$ cat src/rtl/fifo_multi_queue_if.sv
// Enqueue/dequeue/clear handshake and per-queue status bundle for fifo_multi_queue.
interface fifo_multi_queue_if #(
  parameter int DATA_WIDTH = 64,
  parameter int DEPTH      = 4,
  parameter int NUM_QUEUES = 4
);
  localparam int QID_WIDTH = (NUM_QUEUES > 1) ? $clog2(NUM_QUEUES) : 1;
  localparam int CNT_WIDTH = $clog2(DEPTH + 1);

  logic                                   i__enq_valid;
  logic [QID_WIDTH-1:0]                   i__enq_qid;
  logic [DATA_WIDTH-1:0]                  i__enq_data;
  logic                                   o__enq_ready;
  logic [QID_WIDTH-1:0]                   i__deq_qid;
  logic                                   o__deq_valid;
  logic [DATA_WIDTH-1:0]                  o__deq_data;
  logic                                   i__deq_ready;
  logic                                   i__clear;
  logic [QID_WIDTH-1:0]                   i__clear_qid;
  logic [NUM_QUEUES-1:0]                  o__empty_vec;
  logic [NUM_QUEUES-1:0]                  o__full_vec;
  logic [NUM_QUEUES-1:0]                  o__afull_vec;
  logic [NUM_QUEUES-1:0][CNT_WIDTH-1:0]   oa__count;

  modport master (
    output i__enq_valid, i__enq_qid, i__enq_data, i__deq_qid, i__deq_ready,
           i__clear, i__clear_qid,
    input  o__enq_ready, o__deq_valid, o__deq_data, o__empty_vec, o__full_vec,
           o__afull_vec, oa__count
  );

  modport slave (
    input  i__enq_valid, i__enq_qid, i__enq_data, i__deq_qid, i__deq_ready,
           i__clear, i__clear_qid,
    output o__enq_ready, o__deq_valid, o__deq_data, o__empty_vec, o__full_vec,
           o__afull_vec, oa__count
  );
endinterface

$ cat src/rtl/fifo_multi_queue.sv
// NUM_QUEUES independent FWFT queues sharing one enqueue and one dequeue port,
// each steered by a queue id, with per-queue status and flush.
module fifo_multi_queue #(
  parameter int DATA_WIDTH    = 64,
  parameter int DEPTH         = 4,
  parameter int NUM_QUEUES    = 4,
  parameter int AFULL_THRESH  = 3,
  parameter int FULL_PUSH_POP = 1
) (
  input  logic              clk,
  input  logic              reset,
  fifo_multi_queue_if.slave q_if
);
  localparam int QID_WIDTH = (NUM_QUEUES > 1) ? $clog2(NUM_QUEUES) : 1;
  localparam int CNT_WIDTH = $clog2(DEPTH + 1);
  localparam int PTR_WIDTH = $clog2(DEPTH);
  localparam logic FPP     = (FULL_PUSH_POP != 0);
  // One extra bit keeps the range check meaningful when NUM_QUEUES is a power of two
  localparam logic [QID_WIDTH:0] NQ = (QID_WIDTH + 1)'(NUM_QUEUES);

  logic enq_qv, deq_qv, clr_qv;
  logic [NUM_QUEUES-1:0] enq_dec, deq_dec, clr_dec, acc, push_vec, pop_vec;
  logic [NUM_QUEUES-1:0] empty, full, afull;
  logic [NUM_QUEUES-1:0][CNT_WIDTH-1:0]  cnt;
  logic [NUM_QUEUES-1:0][DATA_WIDTH-1:0] head;

  assign enq_qv = ({1'b0, q_if.i__enq_qid}   < NQ);
  assign deq_qv = ({1'b0, q_if.i__deq_qid}   < NQ);
  assign clr_qv = ({1'b0, q_if.i__clear_qid} < NQ);

  function automatic logic [PTR_WIDTH-1:0] ptr_nxt(input logic [PTR_WIDTH-1:0] p);
    return (p == PTR_WIDTH'(DEPTH - 1)) ? '0 : p + 1'b1;
  endfunction

  for (genvar q = 0; q < NUM_QUEUES; q++) begin : g_q
    logic [CNT_WIDTH-1:0]             cnt_r;
    logic [PTR_WIDTH-1:0]             rd_ptr, wr_ptr;
    logic [DEPTH-1:0][DATA_WIDTH-1:0] mem;

    assign enq_dec[q] = enq_qv & (q_if.i__enq_qid == QID_WIDTH'(q));
    assign deq_dec[q] = deq_qv & (q_if.i__deq_qid == QID_WIDTH'(q));
    assign clr_dec[q] = q_if.i__clear & clr_qv & (q_if.i__clear_qid == QID_WIDTH'(q));

    assign empty[q] = (cnt_r == '0);
    assign full[q]  = (cnt_r == CNT_WIDTH'(DEPTH));
    assign afull[q] = (cnt_r >= CNT_WIDTH'(AFULL_THRESH));

    assign pop_vec[q]  = ~reset & q_if.i__deq_ready & deq_dec[q] & ~empty[q] & ~clr_dec[q];
    // A full queue frees a slot in the same cycle only if it is being popped
    assign acc[q]      = enq_dec[q] & ~clr_dec[q] & (~full[q] | (FPP & pop_vec[q]));
    assign push_vec[q] = ~reset & q_if.i__enq_valid & acc[q];

    always_ff @(posedge clk or posedge reset) begin
      if (reset) begin
        cnt_r  <= '0;
        rd_ptr <= '0;
        wr_ptr <= '0;
      end else if (clr_dec[q]) begin
        cnt_r  <= '0;
        rd_ptr <= '0;
        wr_ptr <= '0;
      end else begin
        if (push_vec[q]) wr_ptr <= ptr_nxt(wr_ptr);
        if (pop_vec[q])  rd_ptr <= ptr_nxt(rd_ptr);
        case ({push_vec[q], pop_vec[q]})
          2'b10:   cnt_r <= cnt_r + 1'b1;
          2'b01:   cnt_r <= cnt_r - 1'b1;
          default: cnt_r <= cnt_r;
        endcase
      end
    end

    always_ff @(posedge clk) begin
      if (push_vec[q]) mem[wr_ptr] <= q_if.i__enq_data;
    end

    assign head[q] = mem[rd_ptr];
    assign cnt[q]  = cnt_r;
  end

  always_comb begin
    q_if.o__deq_data = '0;
    for (int q = 0; q < NUM_QUEUES; q++)
      if (deq_dec[q]) q_if.o__deq_data = head[q];
  end

  assign q_if.o__enq_ready = ~reset & (|acc);
  assign q_if.o__deq_valid = ~reset & (|(deq_dec & ~empty & ~clr_dec));
  assign q_if.o__empty_vec = empty;
  assign q_if.o__full_vec  = full;
  assign q_if.o__afull_vec = afull;
  assign q_if.oa__count    = cnt;
endmodule
$ cat src/flat_wrapper.sv
// flat-port wrapper written by rule: the top's interface ports become plain ports
module fifo_multi_queue_flat 
#(
  parameter int DATA_WIDTH    = 64,
  parameter int DEPTH         = 4,
  parameter int NUM_QUEUES    = 4,
  parameter int AFULL_THRESH  = 3,
  parameter int FULL_PUSH_POP = 1
)
  (clk, reset, q_if_i__enq_valid, q_if_i__enq_qid, q_if_i__enq_data, q_if_i__deq_qid, q_if_i__deq_ready, q_if_i__clear, q_if_i__clear_qid, q_if_o__enq_ready, q_if_o__deq_valid, q_if_o__deq_data, q_if_o__empty_vec, q_if_o__full_vec, q_if_o__afull_vec, q_if_oa__count);
  fifo_multi_queue_if #(.DATA_WIDTH(DATA_WIDTH), .DEPTH(DEPTH), .NUM_QUEUES(NUM_QUEUES)) q_if_i ();
  input  logic clk;
  input  logic reset;
  input wire logic [$bits(q_if_i.i__enq_valid)-1:0] q_if_i__enq_valid;
  input wire logic [$bits(q_if_i.i__enq_qid)-1:0] q_if_i__enq_qid;
  input wire logic [$bits(q_if_i.i__enq_data)-1:0] q_if_i__enq_data;
  input wire logic [$bits(q_if_i.i__deq_qid)-1:0] q_if_i__deq_qid;
  input wire logic [$bits(q_if_i.i__deq_ready)-1:0] q_if_i__deq_ready;
  input wire logic [$bits(q_if_i.i__clear)-1:0] q_if_i__clear;
  input wire logic [$bits(q_if_i.i__clear_qid)-1:0] q_if_i__clear_qid;
  output wire logic [$bits(q_if_i.o__enq_ready)-1:0] q_if_o__enq_ready;
  output wire logic [$bits(q_if_i.o__deq_valid)-1:0] q_if_o__deq_valid;
  output wire logic [$bits(q_if_i.o__deq_data)-1:0] q_if_o__deq_data;
  output wire logic [$bits(q_if_i.o__empty_vec)-1:0] q_if_o__empty_vec;
  output wire logic [$bits(q_if_i.o__full_vec)-1:0] q_if_o__full_vec;
  output wire logic [$bits(q_if_i.o__afull_vec)-1:0] q_if_o__afull_vec;
  output wire logic [$bits(q_if_i.oa__count)-1:0] q_if_oa__count;
  assign q_if_i.i__enq_valid = q_if_i__enq_valid;
  assign q_if_i.i__enq_qid = q_if_i__enq_qid;
  assign q_if_i.i__enq_data = q_if_i__enq_data;
  assign q_if_i.i__deq_qid = q_if_i__deq_qid;
  assign q_if_i.i__deq_ready = q_if_i__deq_ready;
  assign q_if_i.i__clear = q_if_i__clear;
  assign q_if_i.i__clear_qid = q_if_i__clear_qid;
  assign q_if_o__enq_ready = q_if_i.o__enq_ready;
  assign q_if_o__deq_valid = q_if_i.o__deq_valid;
  assign q_if_o__deq_data = q_if_i.o__deq_data;
  assign q_if_o__empty_vec = q_if_i.o__empty_vec;
  assign q_if_o__full_vec = q_if_i.o__full_vec;
  assign q_if_o__afull_vec = q_if_i.o__afull_vec;
  assign q_if_oa__count = q_if_i.oa__count;
  fifo_multi_queue #(.DATA_WIDTH(DATA_WIDTH), .DEPTH(DEPTH), .NUM_QUEUES(NUM_QUEUES), .AFULL_THRESH(AFULL_THRESH), .FULL_PUSH_POP(FULL_PUSH_POP)) u_core (.clk(clk), .reset(reset), .q_if(q_if_i));
endmodule
$ cat config.mk
export PLATFORM = ihp-sg13g2
export DESIGN_NAME = fifo_multi_queue_flat
export DESIGN_NICKNAME = d
export VERILOG_FILES = /design/src/rtl/fifo_multi_queue_if.sv /design/src/rtl/fifo_multi_queue.sv /design/src/flat_wrapper.sv
export SDC_FILE = /design/constraint.sdc
export NUM_CORES = 1
export LEC_CHECK = 0
export BUFFER_PORTS_ARGS = -buffer_cell sg13g2_buf_2
export CORE_AREA = 18 18 406 409
export CTS_CLUSTER_SIZE = 5
export DETAILED_ROUTE_END_ITERATION = 10
export DIE_AREA = 0 0 424 427
export GPL_TIMING_DRIVEN = 0
export HOLD_SLACK_MARGIN = 0.15
export MAX_ROUTING_LAYER = Metal4
export PLACE_DENSITY = 0.81
export SLEW_MARGIN = 5
export SYNTH_ARGS = -nofsm -noshare
export SYNTH_HDL_FRONTEND = slang
export SYNTH_SLANG_ARGS = --single-unit
export TNS_END_PERCENT = 50
$ cat constraint.sdc
create_clock -name clk -period 1.6 [get_ports clk]
set_input_delay 0.24 -clock clk [delete_from_list [all_inputs] [get_ports clk]]
set_output_delay 0.24 -clock clk [all_outputs]
set_load 0.05 [all_outputs]
==> impl_metrics.env <==
export IMPL_via_per_inst=7.50
export IMPL_clk_pin_slew_ps=20
export IMPL_grt_start_max_net_pins=17
export IMPL_cp_depth=7
export IMPL_crit_required_ps=1360
export IMPL_synth_seq_area_share_pct=57.4
export IMPL_path_delay_family="buffers and inverters"
export IMPL_clk_root_buffer_cell="buf_16"
export IMPL_hold_ws_ps=266
export IMPL_violations="max-fanout violations, negative setup slack"
export IMPL_place_congestion=0.578
export IMPL_synth_area_leaders="dfrbpq_1, mux2_1, mux4_1"
export IMPL_drtIter0Drc=4341
export IMPL_critPathLaunch="u_core.g_q[1].rd_ptr[1]$_DFFE_PP0P_"
export IMPL_final_fill_count=3810
export IMPL_drv_fanout=1
export IMPL_crit_buf_inv=5
export IMPL_placed_area_sq_um=100000
export IMPL_syn_to_final_growth_pct=39.7
export IMPL_syn_area_sq_um=89800
export IMPL_multi_input_area_sq_um=33000
export IMPL_routed_wirelength_um=279000
export IMPL_wl_metal4_um=37500
export IMPL_rsz0062_at_grt="true"
export IMPL_clock_path_buffers=4
export IMPL_crit_slowest_cell="mux4_1"
export IMPL_vias=37200
export IMPL_clock_fmax_ghz=0.510
export IMPL_drc=0
export IMPL_synth_top_area_share_pct=57.4
export IMPL_drive_above_1_share_pct=19.1
export IMPL_max_cap_violations=0
export IMPL_fin_skew_ps=12.4
export IMPL_grt_pass1_vias=34400
export IMPL_fin_util_pct=83.2
export IMPL_reg2reg_slack_ps=-220
export IMPL_hpwl_um=152000
export IMPL_chipWidth_um=424
export IMPL_wire_per_inst_um=56.3
export IMPL_final_setup_tns_ps=-126620
export IMPL_crit_path_end="q_if_o__deq_data[23]"
export IMPL_final_area_sq_um=125000
export IMPL_crit_fanout=8
export IMPL_initial_core_util_pct=59.5
export IMPL_timing_final_crit_share_pct=123
export IMPL_yosysWarnings=1
export IMPL_dr_pass1_iters=5
export IMPL_tap_cell_count=0
export IMPL_grt_usage_pct=23.2
export IMPL_clock_sinks=1052
export IMPL_peakVddDrop_mv=16.3
export IMPL_worst_pin_slew_ps=430
export IMPL_clk_latency_ps=430
export IMPL_ios=165
export IMPL_core_sq_um=151000
export IMPL_gr_total_overflow=0
export IMPL_worstPathArrival_ps=1720
export IMPL_ys_flop_type="dfrbpq_1"
export IMPL_crit_path_start_kind="flop"
export IMPL_status="finished with violations"
export IMPL_cts_tree="done"
export IMPL_r2r_cells=10
export IMPL_grt_first_pass_wirelength_um=333000
export IMPL_p_per_area_nw_per_um2=823
export IMPL_fin_nets=5022
export IMPL_die_h_um=427
export IMPL_rr_startpoint="u_core.g_q[2].cnt_r[1]$_DFFE_PP0P_"
export IMPL_path_cells="buf_8 -> buf_16 -> buf_4 -> buf_16 -> mux4_1 -> mux4_1 -> buf_8"
export IMPL_hold_viol=0
export IMPL_h_tree_depth=5
export IMPL_ys_ff_latch=1052
export IMPL_wl_metal3_um=103000
export IMPL_timing_rr_end="u_core.g_q[2].mem[110]$_DFFE_PP_"
export IMPL_die_area_sq_um=181000
export IMPL_worstSetupEndpointType="output pin"
export IMPL_worstHoldPathType="in2reg"
export IMPL_register_area_sq_um=51600
export IMPL_postRouteAntennaNets=0
export IMPL_cts_made_buffers=260
export IMPL_place_inst=4384
export IMPL_io_buffers=94
export IMPL_slowest_delay_ps=290
export IMPL_final_cells=4966
export IMPL_syn_inst=3012
export IMPL_critPathKind="reg2out"
export IMPL_metal2Wirelength_um=139000
export IMPL_postSynthAreaPerCell_sq_um=29.8
export IMPL_synth_top_area_cell="dfrbpq_1"
export IMPL_grt_antenna_before_repair=1
export IMPL_synth_cell_types=34
export IMPL_fin_ws_ps=-361
export IMPL_maxSlewViolCount=0
export IMPL_finalSetupViolCount=976
export IMPL_row_count=103
export IMPL_max_slew_margin_pct=82.9
export IMPL_min_period_ps=1960
export IMPL_power_leakage_nw=3150
## synthesized netlist by cell type (11+ instances only)
master	instances
buf_4	23
inv_1	23
a21oi_1	21
buf_2	45
nor2_1	30
nand3_1	24
mux4_1	321
buf_16	24
a221oi_1	13
mux2_1	1025
dfrbpq_1	1052
buf_8	78
o21ai_1	11
buf_1	213
nand2_1	18
and2_1	16
nor3_1	13
## cells by family (layout without fill, tap and decap cells)
group	Yosys count	in the layout	synth area share (%)
flip-flops	1052	1052	57.4
AO/OA/AOI/OAI	52	52	0.631
XOR/XNOR	12	12	0.194
other	1	1025	0.00808
multiplexers	1346	1346	34.3
AND/OR/NAND/NOR	143	143	1.47
buffers and inverters	406	1336	5.95
## sequential cells by signal (all words and copies together) (netlist names)
| signal | count |
|---|---|
| u_core.g_q.mem | 1024 |
| u_core.g_q.cnt_r | 12 |
| u_core.g_q.rd_ptr | 8 |
| u_core.g_q.wr_ptr | 8 |
## power breakdown
part           total, mW  internal, mW  switching (mW)
clock network       35.6          24.8            10.8
logic               18.8          10.8            8.04
registers           48.8          45.4            3.38
total                103          81.0            22.2
## worst reg2reg max path, stage by stage, from the launching register on
cell and delay [ps]:
dfrbpq_2 230, nor3_2 70, a221oi_1 250, buf_2 190, nand3_1 240, buf_2 160, buf_8 90, buf_16 100
buf_16 90, buf_1 120, mux2_1 150
## metal layers
layer	vias up	global-route usage, %	share of wire [%]
Metal1	15300	-	-
Metal2	18800	41.3	50
Metal4	0	3.96	13
Metal5	-	-	0
Metal3	3152	24.0	37
## timing repair
item,4_1_cts,5_1_grt
hold endpoints to repair,443,0
pin swaps,18,20
hold buffers,67,0
gates resized for setup,905,283
cloned,0,0
setup buffers,114,159
setup endpoints to repair,1047,944
## cell usage in the layout, fill, tap and decap left out, types with 10 or more instances in the layout
cell	count
dfrbpq_1	1032
tiehi	1024
mux2_1	1023
buf_16	498
buf_1	351
mux4_1	321
buf_8	208
buf_2	107
buf_4	82
dlygate4sd3_1	65
nor2_1	26
nand3_1	24
a21oi_1	20
inv_1	20
dfrbpq_2	20
nand2_1	15
a221oi_1	13
o21ai_1	11
and2_1	10
## stage by stage
| step | power, mW | worst slack [ps] |
|---|---|---|
| after floorplan | 58.0 | -22.9 |
| after global placement | 61.5 | -669 |
| after detailed placement | 62.3 | -1560 |
| after CTS | 99.5 | -327 |
| after global routing | 105 | -548 |
| final | 103 | -361 |
## worst min-delay path by stage
stage                                startpoint  cells past startpoint                                  end
3_3_place_gp   u_core.g_q[0].mem[125]$_DFFE_PP_                      1     u_core.g_q[0].mem[125]$_DFFE_PP_
4_1_cts                      q_if_i__enq_qid[0]                      6   u_core.g_q[0].cnt_r[2]$_DFFE_PP0P_
6_report                   q_if_i__clear_qid[1]                      3  u_core.g_q[3].wr_ptr[0]$_DFFE_PP0P_
5_1_grt                    q_if_i__clear_qid[1]                      3  u_core.g_q[3].wr_ptr[0]$_DFFE_PP0P_
3_5_place_dp    u_core.g_q[0].mem[19]$_DFFE_PP_                      1      u_core.g_q[0].mem[19]$_DFFE_PP_
2_1_floorplan  u_core.g_q[3].mem[100]$_DFFE_PP_                      1     u_core.g_q[3].mem[100]$_DFFE_PP_
## final cells by class
| class | count | share of cell area, % |
|---|---|---|
| antenna | 1 | 0.00434 |
| buffer | 351 | 5.60 |
| clock buffer | 280 | 9.93 |
| inverter | 23 | 0.110 |
| multi-input combinational | 1553 | 26.3 |
| sequential | 1052 | 41.1 |
| tie | 1024 | 5.93 |
| timing repair buffer | 682 | 11.0 |
Power figures use the tool's default switching activity.
